## config.mk

```make
export PLATFORM = asap7
export DESIGN_NAME = gcd_arbiter
export DESIGN_NICKNAME = d
export VERILOG_FILES = /design/src/rtl/gcd_arb_pkg.sv /design/src/rtl/gcd_arbiter_rr_picker.sv /design/src/rtl/gcd_arbiter.sv
export SDC_FILE = /design/constraint.sdc
export NUM_CORES = 1
export LEC_CHECK = 0
export BUFFER_PORTS_ARGS = -buffer_cell BUFx2_ASAP7_75t_R
export CORE_UTILIZATION = 44
export CORNER = BC
export DETAILED_ROUTE_END_ITERATION = 16
export PLACE_DENSITY = 0.83
export SLEW_MARGIN = 20
export SYNTH_ARGS = -nofsm -noshare
export SYNTH_HDL_FRONTEND = slang
export SYNTH_HIERARCHICAL = 1
export SYNTH_MINIMUM_KEEP_SIZE = 0
export SYNTH_SLANG_ARGS = --single-unit
```

## constraint.sdc

```tcl
# times in ps, capacitances in fF
create_clock -name clk -period 280 [get_ports clk]
set_input_delay 56 -clock clk [delete_from_list [all_inputs] [get_ports clk]]
set_output_delay 56 -clock clk [all_outputs]
set_load 2 [all_outputs]
```

## src/rtl/gcd_arb_pkg.sv

```systemverilog
// Shared types and constants for the GCD-core arbiter.
// Used by gcd_arbiter and rr_picker.
package gcd_arb_pkg;

  typedef enum logic [1:0] {
    IDLE = 2'd0,
    WAIT = 2'd1,
    RESP = 2'd2
  } state_e;

  localparam int GCD_OPW = 16;
  localparam int GCD_INW = 32;

  localparam logic [GCD_OPW-1:0] GCD_TIMEOUT_RESULT = 16'hFFFF;

  // Round-robin successor of idx among n requesters.
  function automatic int unsigned rr_next(input int unsigned idx, input int unsigned n);
    int unsigned nxt;
    if (idx + 32'd1 >= n) begin
      nxt = 32'd0;
    end else begin
      nxt = idx + 32'd1;
    end
    return nxt;
  endfunction

endpackage

```

## src/rtl/gcd_arbiter_rr_picker.sv

```systemverilog
// Combinational round-robin picker: first set request at or above ptr_i, with wrap.
// Produces a one-hot grant, its index, and a flag that any request is set.
module rr_picker
  import gcd_arb_pkg::*;
#(
  parameter  int NREQ = 4,
  localparam int IDW  = $clog2(NREQ)
) (
  input  logic [NREQ-1:0] req_i,
  input  logic [IDW-1:0]  ptr_i,
  output logic [NREQ-1:0] grant_o,
  output logic [IDW-1:0]  idx_o,
  output logic            any_o
);

  localparam int SW = IDW + 1;

  logic [SW-1:0]  sum_s;
  logic [IDW-1:0] cand_s;

  // Scan candidates ptr, ptr+1, ... (mod NREQ); the first pending one wins.
  always_comb begin
    grant_o = '0;
    idx_o   = '0;
    any_o   = 1'b0;
    sum_s   = '0;
    cand_s  = '0;
    for (int k = 0; k < NREQ; k++) begin
      sum_s = {1'b0, ptr_i} + SW'(k);
      if (sum_s >= SW'(NREQ)) begin
        sum_s = sum_s - SW'(NREQ);
      end else begin
        sum_s = sum_s;
      end
      cand_s = sum_s[IDW-1:0];
      if (!any_o && req_i[cand_s]) begin
        any_o           = 1'b1;
        idx_o           = cand_s;
        grant_o[cand_s] = 1'b1;
      end else begin
        any_o = any_o;
      end
    end
  end

endmodule

```

## src/rtl/gcd_arbiter.sv

```systemverilog
// Round-robin arbiter sharing one GCD core among NREQ requesters, one job in flight.
// Optional WAIT watchdog with a timeout output port: define GCD_ARB_WDOG_EN.
module gcd_arbiter
  import gcd_arb_pkg::*;
#(
  parameter  int NREQ        = 4,
  parameter  int WDOG_CYCLES = 70000,
  localparam int IDW         = $clog2(NREQ)
) (
  input  logic                    clk,
  input  logic                    reset,
  input  logic [NREQ-1:0]         req_valid,
  input  logic [NREQ*GCD_INW-1:0] req_data,
  output logic [NREQ-1:0]         req_ready,
  output logic [NREQ-1:0]         rsp_valid,
  output logic [GCD_OPW-1:0]      rsp_data,
  input  logic [NREQ-1:0]         rsp_ready,
  output logic                    gcd_in_valid,
  output logic [GCD_INW-1:0]      gcd_in_data,
  input  logic                    gcd_in_ready,
  input  logic                    gcd_out_valid,
  input  logic [GCD_OPW-1:0]      gcd_out_data,
  output logic                    busy,
  output logic [IDW-1:0]          grant_id
`ifdef GCD_ARB_WDOG_EN
  ,
  output logic                    timeout
`endif
);

  if (NREQ < 2 || NREQ > 8 || WDOG_CYCLES < 1) begin : g_param_check
    $error("gcd_arbiter: parameter out of range");
  end

  state_e               state_q, state_d;
  logic [IDW-1:0]       rr_ptr_q, rr_ptr_d;
  logic [IDW-1:0]       grant_id_q, grant_id_d;
  logic [GCD_OPW-1:0]   rsp_data_q, rsp_data_d;
  logic                 post_rst_q;

  logic [NREQ-1:0]      pick_grant;
  logic [IDW-1:0]       pick_idx;
  logic                 pick_any;
  logic                 fire;
  logic                 rsp_hs;
  logic                 wdog_hit;

  rr_picker #(.NREQ(NREQ)) u_picker (
    .req_i   (req_valid),
    .ptr_i   (rr_ptr_q),
    .grant_o (pick_grant),
    .idx_o   (pick_idx),
    .any_o   (pick_any)
  );

  // No issue while reset is asserted nor in the first cycle after it.
  assign fire   = (state_q == IDLE) && gcd_in_ready && pick_any && !reset && !post_rst_q;
  assign rsp_hs = (state_q == RESP) && rsp_ready[grant_id_q];

`ifdef GCD_ARB_WDOG_EN
  localparam int CW = $clog2(WDOG_CYCLES + 1);

  logic [CW-1:0] wdog_q, wdog_d;
  logic          timeout_q, timeout_d;

  assign wdog_hit = (state_q == WAIT) && (wdog_q == CW'(WDOG_CYCLES));
  assign timeout  = timeout_q & ~reset;

  // Watchdog counter and timeout flag next-state.
  always_comb begin
    wdog_d    = wdog_q;
    timeout_d = timeout_q;
    if (fire) begin
      wdog_d = '0;
    end else if (state_q == WAIT && !wdog_hit) begin
      wdog_d = wdog_q + CW'(1);
    end else begin
      wdog_d = wdog_q;
    end
    // A real result arriving on the expiry cycle wins over the timeout.
    if (wdog_hit && !gcd_out_valid) begin
      timeout_d = 1'b1;
    end else if (rsp_hs) begin
      timeout_d = 1'b0;
    end else begin
      timeout_d = timeout_q;
    end
  end

  // Watchdog registers.
  always_ff @(posedge clk) begin
    if (reset) begin
      wdog_q    <= '0;
      timeout_q <= 1'b0;
    end else begin
      wdog_q    <= wdog_d;
      timeout_q <= timeout_d;
    end
  end
`else
  assign wdog_hit = 1'b0;
`endif

  // FSM next-state, combinational accept toward requester and core.
  always_comb begin
    state_d      = state_q;
    rr_ptr_d     = rr_ptr_q;
    grant_id_d   = grant_id_q;
    rsp_data_d   = rsp_data_q;
    req_ready    = '0;
    gcd_in_valid = 1'b0;
    gcd_in_data  = '0;
    case (state_q)
      IDLE: begin
        if (fire) begin
          req_ready    = pick_grant;
          gcd_in_valid = 1'b1;
          gcd_in_data  = req_data[GCD_INW*pick_idx +: GCD_INW];
          grant_id_d   = pick_idx;
          state_d      = WAIT;
        end else begin
          state_d = IDLE;
        end
      end
      WAIT: begin
        if (gcd_out_valid) begin
          rsp_data_d = gcd_out_data;
          state_d    = RESP;
        end else if (wdog_hit) begin
          rsp_data_d = GCD_TIMEOUT_RESULT;
          state_d    = RESP;
        end else begin
          state_d = WAIT;
        end
      end
      RESP: begin
        if (rsp_hs) begin
          rr_ptr_d = IDW'(rr_next(32'(grant_id_q), 32'(NREQ)));
          state_d  = IDLE;
        end else begin
          state_d = RESP;
        end
      end
      default: begin
        state_d = IDLE;
      end
    endcase
  end

  // Response strobe toward the owner of the held result.
  always_comb begin
    rsp_valid = '0;
    if (state_q == RESP && !reset) begin
      rsp_valid[grant_id_q] = 1'b1;
    end else begin
      rsp_valid = '0;
    end
  end

  // State registers.
  always_ff @(posedge clk) begin
    if (reset) begin
      state_q    <= IDLE;
      rr_ptr_q   <= '0;
      grant_id_q <= '0;
      rsp_data_q <= '0;
      post_rst_q <= 1'b1;
    end else begin
      state_q    <= state_d;
      rr_ptr_q   <= rr_ptr_d;
      grant_id_q <= grant_id_d;
      rsp_data_q <= rsp_data_d;
      post_rst_q <= 1'b0;
    end
  end

  assign busy     = (state_q != IDLE) && !reset;
  assign grant_id = grant_id_q;
  assign rsp_data = rsp_data_q;

endmodule
```

After elaboration in Yosys (flattened, before gate mapping)
Index checks and enable logic that the tools add are counted.
{"block": "word_totals", "regBits": 23, "elab_cells": 109}
{"block": "op_classes", "add_sub_neg": 8, "n_reduce_logical": 25, "n_bitwise": 3, "mux": 50, "magnitude_cmp": 15, "eq_ne": 2, "n_shift": 1}
{"operator": "indexed part select 128 x 8 -> 32 bit", "count": 1}
{"operator": "two-way mux 32 bit", "count": 2}
{"operator": "two-way mux 4 bit", "count": 7}
{"operator": "two-way mux 2 bit", "count": 11}
{"operator": "two-way mux 1 bit", "count": 18}
{"operator": "two-way mux 16 bit", "count": 1}
{"operator": "logical AND 1 bit", "count": 15}
{"operator": "less-than comparator 2 x 3 -> 1 bit (second input constant)", "count": 5}
{"operator": "greater-or-equal comparator 3 bit (second input constant)", "count": 4}
{"operator": "bitwise OR 4 bit", "count": 3}
{"operator": "binary-select mux 1 bit (select 2 bit)", "count": 5}
{"operator": "demux 1 bit (select 2 bit)", "count": 5}
{"operator": "greater-or-equal comparator 2 x 1 -> 1 bit (second input constant)", "count": 5}
{"operator": "subtractor 2 x 1 -> 2 bit (second input constant)", "count": 4}
{"operator": "adder 2 x 1 -> 3 bit (second input constant)", "count": 2}
{"operator": "adder 2 x 2 -> 3 bit (second input constant)", "count": 2}
{"operator": "case mux 2 bit (3 select lines)", "count": 1}
{"operator": "AND reduction 2 bit", "count": 3}
{"operator": "logical NOT 1 bit", "count": 5}
{"operator": "greater-or-equal comparator 2 x 3 -> 1 bit (second input constant)", "count": 1}
{"operator": "== test 2 x 1 -> 1 bit (second input constant)", "count": 1}
{"operator": "== test 2 bit (second input constant)", "count": 1}
{"operator": "logical NOT 2 bit", "count": 1}
{"operator": "nonzero test 2 bit", "count": 1}

Longest topological paths before layout
Gate-level depths: netlist (run 1).
{"block": "depth", "word_depth": 19, "ltp_mapped": 11, "ltp_nobuf": 8}

Cells and area by module
Netlist (run 1), hierarchy kept.
{"mod": "gcd_arbiter", "cells_each": 377, "area_per_inst_um2": 36.494, "instances": 1, "seq_area_each_um2": 6.707}
{"mod": "rr_picker", "cells_each": 29, "area_per_inst_um2": 3.120, "instances": 1, "seq_area_each_um2": 0.000}

Worst setup path after synthesis (run 1)
Ideal clock, no wire load.
{"block": "synth_timing", "path_kind": "register -> output", "from": "register rr_ptr_q[1]", "to": "output port gcd_in_data[27]", "stages_incl_launch_ff": 12, "path_slack_ps": 8.1, "t_required_ps": 224.0, "t_arrival_ps": 215.9, "cell_sequence": "DFFHQNx1 INVx1 BUFx6f AO21x1 AO21x1 AOI22x1 BUFx3 BUFx4f BUFx3 OA211x2 INVx1 OA211x2"}
{"block": "synth_via", "elab_cells_between_ends": 43}
{"element": "from (decl)", "line_no": "gcd_arbiter.sv:36", "rtl": "logic [IDW-1:0] rr_ptr_q, rr_ptr_d;"}
{"element": "from (signal assigned)", "line_no": "gcd_arbiter.sv:170", "rtl": "rr_ptr_q <= rr_ptr_d;"}
{"element": "branches (longest 13 deep; another with adder 2 x 1 -> 3 bit)"}
{"element": "two-way mux 2 bit (*)", "line_no": "gcd_arbiter_rr_picker.sv:36", "rtl": "if (!any_o && req_i[cand_s]) begin"}
{"element": "named net pick_idx[1]", "line_no": "gcd_arbiter.sv:42", "rtl": "logic [IDW-1:0] pick_idx;"}
{"element": "indexed part select 128 x 8 -> 32 bit (*)", "line_no": "gcd_arbiter.sv:118", "rtl": "gcd_in_data = req_data[GCD_INW*pick_idx +: GCD_INW];"}
{"element": "two-way mux 32 bit (*)", "line_no": "gcd_arbiter.sv:115", "rtl": "if (fire) begin"}
{"element": "two-way mux 32 bit (*)", "line_no": "gcd_arbiter.sv:113", "rtl": "case (state_q)"}
{"element": "to (decl)", "line_no": "gcd_arbiter.sv:19", "rtl": "output logic [GCD_INW-1:0] gcd_in_data,"}
Mark *: on every way through the listed nets, which the timed path passes. The select of a mux whose other input is x is not followed.

Worst setup path in the final report (run 1)
{"block": "layout_timing", "from": "register rr_ptr_q[1]", "to": "output port gcd_in_data[18]"}
The elaborated chain is that of the path after synthesis.

==> results of run 1 <==
metrics by stage:
| stage | instance area [µm²] | TNS [ps] |
|---|---|---|
| 2_1_floorplan | 39.6 | 0 |
| 3_3_place_gp | 57.8 | -55.1 |
| 3_5_place_dp | 57.8 | -105 |
| 4_1_cts | 60.3 | -844 |
| 5_1_grt | 61.1 | -1161 |
| 6_report | 61.1 | -926 |
cells by family after synthesis:
logic type	after synthesis	synth area share
AOI/OAI and AO/OA	144	0.397
xor gates and xnor gates	1	0.00405
buffers and inverters	134	0.188
DFF	23	0.169
and+or+nand+nor	104	0.242
layout by cell type, fill, tap and decap left out, types with 2 or more instances in the layout:
cell / count
AND2x2: 37
OA211x2: 86
INVx1: 87
NOR2x1: 2
INVx3: 2
AOI22x1: 2
BUFx12f: 2
BUFx6f: 19
NAND2x1: 35
OA21x2: 6
AO21x1: 40
INVx2: 9
OAI21x1: 2
AND3x4: 2
DFFHQNx1: 23
BUFx3: 41
BUFx2: 198
BUFx4f: 2
AOI21x1: 4
OR2x2: 17
OR4x1: 6
NOR3x1: 3
critical path, delay by kind of cell, from the launching register on:
family | cells | cell delay [ps]
buf+inv | 7 | 87
flops | 1 | 45
compound gates | 4 | 82
state kept, by name, summed over array words and instances (netlist names):
register,count
state_q,2
rsp_data,16
post_rst_q,1
grant_id,2
rr_ptr_q,2
worst max path at each step:
| stage | to | slack, ps | cells after the start |
|---|---|---|---|
| after global placement | gcd_in_data[7] | -4 | 10 |
| after CTS | gcd_in_data[3] | -28 | 11 |
| final | gcd_in_data[18] | -31 | 11 |
| after global routing | gcd_in_data[18] | -38 | 11 |
| after detailed placement | gcd_in_data[7] | -4 | 10 |
| after floorplan | gcd_in_data[27] | 8 | 11 |
routing by layer:
metal / vias to the layer above / routed length, µm / track usage
M7: - / 0 / 0
M6: 0 / 0 / 0
M5: 0 / 117 / 0.0588
M4: 126 / 241 / 0.0848
M3: 389 / 568 / 0.213
M2: 2167 / 401 / 0.219
M1: 1807 / - / -
synthesized netlist by cell type, drive strengths merged:
master	n	share of area
OAI21	2	0.0059
AND3	1	0.0052
OR3	1	0.0026
AOI22	2	0.0074
OA211	86	0.25
AND2	37	0.082
OR2	17	0.038
AND4	1	0.0026
AO22	1	0.0037
NOR2	2	0.0044
NOR3	3	0.012
OR4	6	0.015
OA21	6	0.015
AO21	40	0.088
XOR2	1	0.0040
AO221	2	0.0077
BUF	35	0.074
OAI22	1	0.0037
DFFHQN	23	0.17
NAND2	35	0.077
INV	99	0.11
AOI21	4	0.012
AND5	1	0.0029
power breakdown:
part	internal (mW)	switching, mW	total (mW)
Combinational	0.131	0.0907	0.222
Clock	0.0389	0.0386	0.0774
Sequential	0.128	0.00300	0.131
repair_timing:
action,4_1_cts,5_1_grt
gates cloned,7,3
pin swaps,4,1
endpoints found under the setup margin,32,36
gates resized for setup,40,13
setup buffers,6,0
layout make-up:
type                    instances  area, µm²  share of cell area
multi-input cells             250       25.7               0.420
repair buffers                261       21.6               0.354
flip-flops and latches         23       6.71               0.110
inverters                      99       4.62              0.0757
well taps                      68       1.98              0.0325
clock buffers                   4      0.452             0.00740
==> summary.txt, run 1 <==
Largest net degree at the start of global routing: 35
CP cell instances: INVx2 -> BUFx6f -> INVx8 -> AO221x2 -> AOI22x1 -> BUFx6f -> BUFx4f -> OA211x2 -> INVx1 -> OA211x2 -> BUFx2
Register-to-Register Setup Slack: 86 ps
Place WS: -4.41 ps
Crit path DAT: 255 ps
Leakage: 44.3 nW
Crit. Startpoint: rr_ptr_q[1]$_SDFFE_PP0P_
Worst path slowest cell: DFFHQNx1
Hold wc startpoint: reset
Critical Path Source Type: register
FF-to-FF Start: rr_ptr_q[1]$_SDFFE_PP0P_
Fmax: 3.22 GHz
Clock Skew: 3.38 ps
GP Congestion: 0.607
Finish-stage setup viols: 32
Max-cap viol count: 0
Routed WL: 1.33 mm
Final hold violations: 0
Row count: 34
Clock sinks: 23
Syn_nets: 562
Die W: 11.5 µm
Vias per cell: 6.37
Fillcell total: 470
Max Buffers Root-to-Sink: 2
Worst r2r path cells: 9
Hold WS: 29.1 ps
# nets final: 794
Crit path max fanout: 8
Tmin final: 311 ps
Area Growth Syn to Fin: 54.2%
CTS tree: done
Vias in the first global route: 4435
Detailed placer's ending HPWL: 1.03 mm
Pwr/cell area: 7050 mW/mm²
Clk slew on worst S/H paths: 29 ps
Hold Path Stages: 1
DRC: 0
Core ar.: 86.8 µm²
Ys Warns: 33
GRT Total Usage: 0.116
Fraction of layout cells with a size suffix above 1: 0.673
First-pass DRT Iterations: 3
Slew @ Worst Pin: 62.4 ps
Status: finished, violations left
Slew margin rel.: 0.805
I/O pin count: 216
RSZ-0062 raised after global routing: true
Synth Instances: 406
Initial Util: 0.457
Sequential area share after synthesis: 0.169
Hold Crit Class: primary input to register
CP Data Required Time: 224 ps
Maximum vdd drop: 3.43 mV
Inst Count DP: 685
Netlist cell types: 30
Total power: 430 µW
Reg2reg end: grant_id[0]$_SDFFE_PP0P_
CTS root buffer: BUFx2
Setup ws final: -30.8 ps
Clock Latency Late Sink: 36 ps
Final Util: 0.704
Routed len/inst: 1.88 µm
Critical path class: register to output pin
DRT iter0 DRCs: 89
Total gr overflow: 0
Via count: 4489
Final period util: 1.11
Post-Syn Area: 39.6 µm²
Post-route ant nets: 0
Failing checks: negative setup slack
N_diodes: 0
Number of synthesized register bits: 23
Non-filler cells, final: 705
Cts hold-fix bufs: 0
Hold endpoint: post_rst_q$_DFF_P_
H-tree depth: 1
Port Buffers: 215
Slew Viols, Final: 0
Die area: 132 µm²
CTS buffer count: 3
Worst setup EP type: output pin
Syn Area/Cell: 0.0976 µm²
First-pass GRT wire length: 2.05 mm
Die Height: 11.5 µm
Slowest stage delay, CP: 45 ps
(Power assumes the default switching activity.)
==> run 2: changes to the inputs <==
==> constraint.sdc (replaced) <==
# times in ps, capacitances in fF
create_clock -name clk -period 280 [get_ports clk]
set_input_delay 0 -clock clk [delete_from_list [all_inputs] [get_ports clk]]
set_output_delay 0 -clock clk [all_outputs]
set_load 2 [all_outputs]
==> summary.txt, run 2 (synthesized netlist as in run 1, its figures left out) <==
Status: complete, no violations
Routed WL: 1.24 mm
N_diodes: 0
I/O pin count: 216
Hold Crit Class: primary input to register
CP cell instances: INVx2 -> AO21x1 -> AO21x1 -> AOI22x1 -> BUFx4 -> OA211x2 -> INVx1 -> OA211x2 -> BUFx2
Fraction of layout cells with a size suffix above 1: 0.660
Inst Count DP: 660
First-pass DRT Iterations: 4
CP Data Required Time: 280 ps
Port Buffers: 215
Row count: 34
CTS tree: done
Max Buffers Root-to-Sink: 2
Clock Latency Late Sink: 36 ps
Critical path class: register to output pin
Crit path max fanout: 27
Finish-stage setup viols: 0
Pwr/cell area: 7040 mW/mm²
Clock Skew: 2.59 ps
Die area: 132 µm²
Leakage: 39.6 nW
DRT iter0 DRCs: 154
First-pass GRT wire length: 1.90 mm
Post-route ant nets: 0
Max reg flops: 16
Die Height: 11.5 µm
Area Growth Syn to Fin: 45.2%
Non-filler cells, final: 686
Max-cap viol count: 0
Most frequent cells in the layout: BUFx2 (238), INVx1 (91), OA211x2 (86), AO21x1 (40), AND2x2 (37)
Final hold violations: 0
Via count: 4356
GRT Total Usage: 0.106
Hold Path Stages: 3
Area of the multi-input gates: 25.6 µm²
Commonest non-fill, non-tap cell in the layout: BUFx2
Hold wc startpoint: reset
Largest net degree at the start of global routing: 55
Slew Viols, Final: 0
Die W: 11.5 µm
Hold endpoint: post_rst_q$_DFF_P_
Reg2reg end: grant_id[1]$_SDFFE_PP0P_
CTS buffer count: 3
Final Util: 0.663
Final period util: 0.975
Maximum vdd drop: 3.11 mV
Total gr overflow: 0
Fmax: 3.66 GHz
# nets final: 775
Place WS: 43.2 ps
Vias in the first global route: 4252
Crit. Startpoint: rr_ptr_q[1]$_SDFFE_PP0P_
H-tree depth: 1
Setup ws final: 7.12 ps
Worst path slowest cell: DFFHQNx1
Detailed placer's ending HPWL: 989 µm
Worst r2r path cells: 6
Clock sinks: 23
Initial Util: 0.457
Worst setup EP type: output pin
Crit path DAT: 273 ps
GP Congestion: 0.585
Clk slew on worst S/H paths: 29 ps
Core ar.: 86.8 µm²
Fillcell total: 498
Register-to-Register Setup Slack: 103 ps
Critical Path Source Type: register
Slowest stage delay, CP: 47 ps
Vias per cell: 6.35
Routed len/inst: 1.81 µm
Slew @ Worst Pin: 84.5 ps
CTS root buffer: BUFx2
Tmin final: 273 ps
FF-to-FF Start: rr_ptr_q[1]$_SDFFE_PP0P_
Reg area: 6.71 µm²
RSZ-0062 raised after global routing: true
DRC: 0
Slew margin rel.: 0.736
[run 2: cell types whose count changed in the layout (fill, tap and decap cells not counted), moves of 3 or more]
cell	before	now
BUFx6f	19	2
BUFx2	198	238
BUFx3	41	2
INVx2	9	6
INVx1	87	91
[run 2: worst max-delay path, delay by kind of cell, from the launching register on]
| kind | cells | cell delay [ps] |
|---|---|---|
| AOI/OAI and AO/OA | 5 | 107 |
| DFF | 1 | 47 |
| buffers and inverters | 4 | 77 |
[run 2: timing repair]
item,4_1_cts,5_1_grt
hold buffers,19,0
gates cloned,0,2
pin swaps,0,1
endpoints found under the hold margin,21,0
setup buffers,0,1
gates resized for setup,2,7
endpoints found under the setup margin,1,32
[run 2: worst max-delay path by stage]
stage / to
after floorplan: gcd_in_data[27]
after global placement: gcd_in_data[1]
after detailed placement: gcd_in_data[29]
after CTS: gcd_in_data[10]
after global routing: gcd_in_data[17]
final: gcd_in_data[17]
[run 2: report_power, final]
| part | internal (mW) | switching (mW) |
|---|---|---|
| Sequential | 0.128 | 0.00295 |
| Combinational | 0.112 | 0.0844 |
| Clock | 0.0389 | 0.0386 |
| Total | 0.279 | 0.126 |
[run 2: per-layer routing]
| layer | wire, µm | GRT usage | up-vias |
|---|---|---|---|
| M1 | - | - | 1767 |
| M3 | 526 | 0.194 | 366 |
| M4 | 215 | 0.0745 | 113 |
| M5 | 117 | 0.0575 | 0 |
| M7 | 0 | 0 | - |
| M6 | 0 | 0 | 0 |
| M2 | 380 | 0.203 | 2110 |
[run 2: cell type report]
class                      instances  share of cell area
sequential                        23               0.117
timing repair buffer             243               0.317
tap                               68              0.0345
clock buffer                       4             0.00786
multi-input combinational        249               0.445
inverter                          99              0.0791
[run 2: metrics by stage]
step                hold slack [ps]  TNS (ps)  total power, mW  instance area [µm²]
floorplan                     -9.20         0            0.258                 39.6
global placement               14.2         0            0.320                 55.1
detailed placement             14.9         0            0.322                 55.1
CTS                          0.0682         0            0.402                 57.0
global route                  0.474     -31.1            0.418                 57.5
finish                        0.683         0            0.405                 57.5
==> run 3: changes to the inputs <==
--- a/config.mk
+++ b/config.mk
@@ -5,11 +5,11 @@
 export SDC_FILE = /design/constraint.sdc
 export NUM_CORES = 1
 export LEC_CHECK = 0
-export BUFFER_PORTS_ARGS = -buffer_cell BUFx2_ASAP7_75t_R
-export CORE_UTILIZATION = 44
+export BUFFER_PORTS_ARGS = -buffer_cell BUFx4_ASAP7_75t_R
+export CORE_UTILIZATION = 48
 export CORNER = BC
 export DETAILED_ROUTE_END_ITERATION = 16
-export PLACE_DENSITY = 0.83
+export PLACE_DENSITY = 0.89
 export SLEW_MARGIN = 20
 export SYNTH_ARGS = -nofsm -noshare
 export SYNTH_HDL_FRONTEND = slang
==> constraint.sdc (replaced) <==
# times in ps, capacitances in fF
create_clock -name clk -period 320 [get_ports clk]
set_input_delay 0 -clock clk [delete_from_list [all_inputs] [get_ports clk]]
set_output_delay 0 -clock clk [all_outputs]
set_load 2 [all_outputs]
==> summary.txt, run 3 (synthesized netlist as in run 1, its figures left out) <==
Row count: 33
Max Buffers Root-to-Sink: 2
CTS tree: done
Crit path max fanout: 60
Critical path class: register to output pin
Place WS: 83.1 ps
Cell internal pwr: 269 µW
GP Congestion: 0.615
CTS root buffer: BUFx2
Setup ws final: 31.9 ps
Crit path DAT: 288 ps
Initial Util: 0.493
CP cell instances: INVx1 -> INVx2 -> AO21x1 -> AOI22x1 -> BUFx6f -> NAND2x1 -> OA211x2 -> INVx1 -> OA211x2 -> BUFx4
Core ar.: 80.4 µm²
Max reg flops: 16
Slew margin rel.: 0.734
Pwr/cell area: 6110 mW/mm²
Reg area: 6.71 µm²
Via count: 4240
DRT iter0 DRCs: 108
Detailed placer's ending HPWL: 1.05 mm
Reg2reg end: grant_id[0]$_SDFFE_PP0P_
FF-to-FF Start: rr_ptr_q[1]$_SDFFE_PP0P_
Slew Viols, Final: 0
Worst r2r path cells: 7
Final Util: 0.770
Clock share of power: 0.183
DRC: 0
Fillcell total: 439
Finish-stage setup viols: 0
Largest net degree at the start of global routing: 66
Clock Skew: 1.26 ps
Leakage: 45.3 nW
Sw Share: 0.287
RSZ-0062 raised after global routing: false
Area of the multi-input gates: 25.5 µm²
Worst setup EP type: output pin
Sw Pwr: 108 µW
WP depth: 10
H-tree depth: 1
# nets final: 756
First-pass GRT wire length: 1.98 mm
Die Height: 11.1 µm
Port Buffers: 215
Routed wl M4: 212 µm
Gate power share: 0.514
Worst Path Buf+Inv: 5
Vias in the first global route: 4271
Clock sinks: 23
Most frequent cells in the layout: BUFx4 (215), INVx1 (94), OA211x2 (86), AO21x1 (40), AND2x2 (37)
GRT Total Usage: 0.124
Critical Path Source Type: register
Flop pwr share: 0.304
Die W: 11.1 µm
Clock Latency Late Sink: 36 ps
Delay-heaviest family, CP: buffers and inverters
I/O pin count: 216
Final period util: 0.900
Maximum vdd drop: 2.11 mV
Tmin final: 288 ps
CP Data Required Time: 320 ps
Hold Crit Class: primary input to register
Fraction of layout cells with a size suffix above 1: 0.641
Non-filler cells, final: 665
Final hold violations: 0
Commonest non-fill, non-tap cell in the layout: BUFx4
Vias per cell: 6.38
Total power: 378 µW
First-pass DRT Iterations: 4
Inst Count DP: 657
Slew @ Worst Pin: 85.0 ps
Register-to-Register Setup Slack: 134 ps
Die area: 123 µm²
Slowest stage delay, CP: 42 ps
Status: complete, no violations
Hold Path Stages: 3
Hold wc startpoint: reset
Resize count post-CTS: 0
Setup TNS: 0 ps
M3 WL: 534 µm
Fmax: 3.47 GHz
Max-cap viol count: 0
Post-route ant nets: 0
Clk slew on worst S/H paths: 28 ps
Total gr overflow: 0
Hold endpoint: post_rst_q$_DFF_P_
Routed len/inst: 1.89 µm
Worst path slowest cell: DFFHQNx1
Routed WL: 1.26 mm
N_diodes: 0
Wl on M2: 338 µm
CTS buffer count: 3
Area Growth Syn to Fin: 56.1%
run 3: what timing repair did:
item,in CTS,in global routing
hold buffers,4,0
endpoints found under the hold margin,6,0
setup buffers,0,0
run 3: worst min-delay path, stage by stage:
cell   delay (ps)
BUFx2          11
BUFx4          23
BUFx2          16
run 3: stage by stage:
stage          instance area [µm²]  hold WS (ps)
5_1_grt                       61.8         0.705
6_report                      61.8          1.17
2_1_floorplan                 39.6         -9.20
4_1_cts                       61.8         0.243
3_5_place_dp                  61.1          14.4
3_3_place_gp                  61.1          14.1
run 3: metal layers:
layer / GRT usage / share of wire / vias to the layer above
M3: 0.226 / 0.42 / 333
M5: 0.0877 / 0.13 / 12
M1: - / - / 1729
M2: 0.208 / 0.27 / 2035
M4: 0.0874 / 0.17 / 125
M7: 0 / 0 / -
M6: 0.0146 / 0.011 / 6
run 3: final cells by class:
cell class,count,share of cell area
Timing Repair Buffer,224,0.368
Clock buffer,4,0.00731
Multi-Input combinational cell,249,0.412
Inverter,99,0.0728
Tap cell,66,0.0311
Sequential cell,23,0.108
run 3: how the worst max path moves through the flow:
stage / end / from
3_3_place_gp: gcd_in_data[11] / rr_ptr_q[0]$_SDFFE_PP0P_
5_1_grt: gcd_in_data[26] / rr_ptr_q[0]$_SDFFE_PP0P_
6_report: gcd_in_data[26] / rr_ptr_q[0]$_SDFFE_PP0P_
2_1_floorplan: gcd_in_data[27] / rr_ptr_q[1]$_SDFFE_PP0P_
4_1_cts: gcd_in_data[12] / rr_ptr_q[0]$_SDFFE_PP0P_
3_5_place_dp: gcd_in_data[12] / rr_ptr_q[0]$_SDFFE_PP0P_
run 3: power by group through the flow:
stage          registers [mW]  clock network, mW  logic [mW]
2_1_floorplan           0.118                  0       0.108
3_3_place_gp            0.119                  0       0.191
3_5_place_dp            0.119                  0       0.193
4_1_cts                 0.115             0.0689       0.195
5_1_grt                 0.115             0.0711       0.202
6_report                0.115             0.0689       0.194
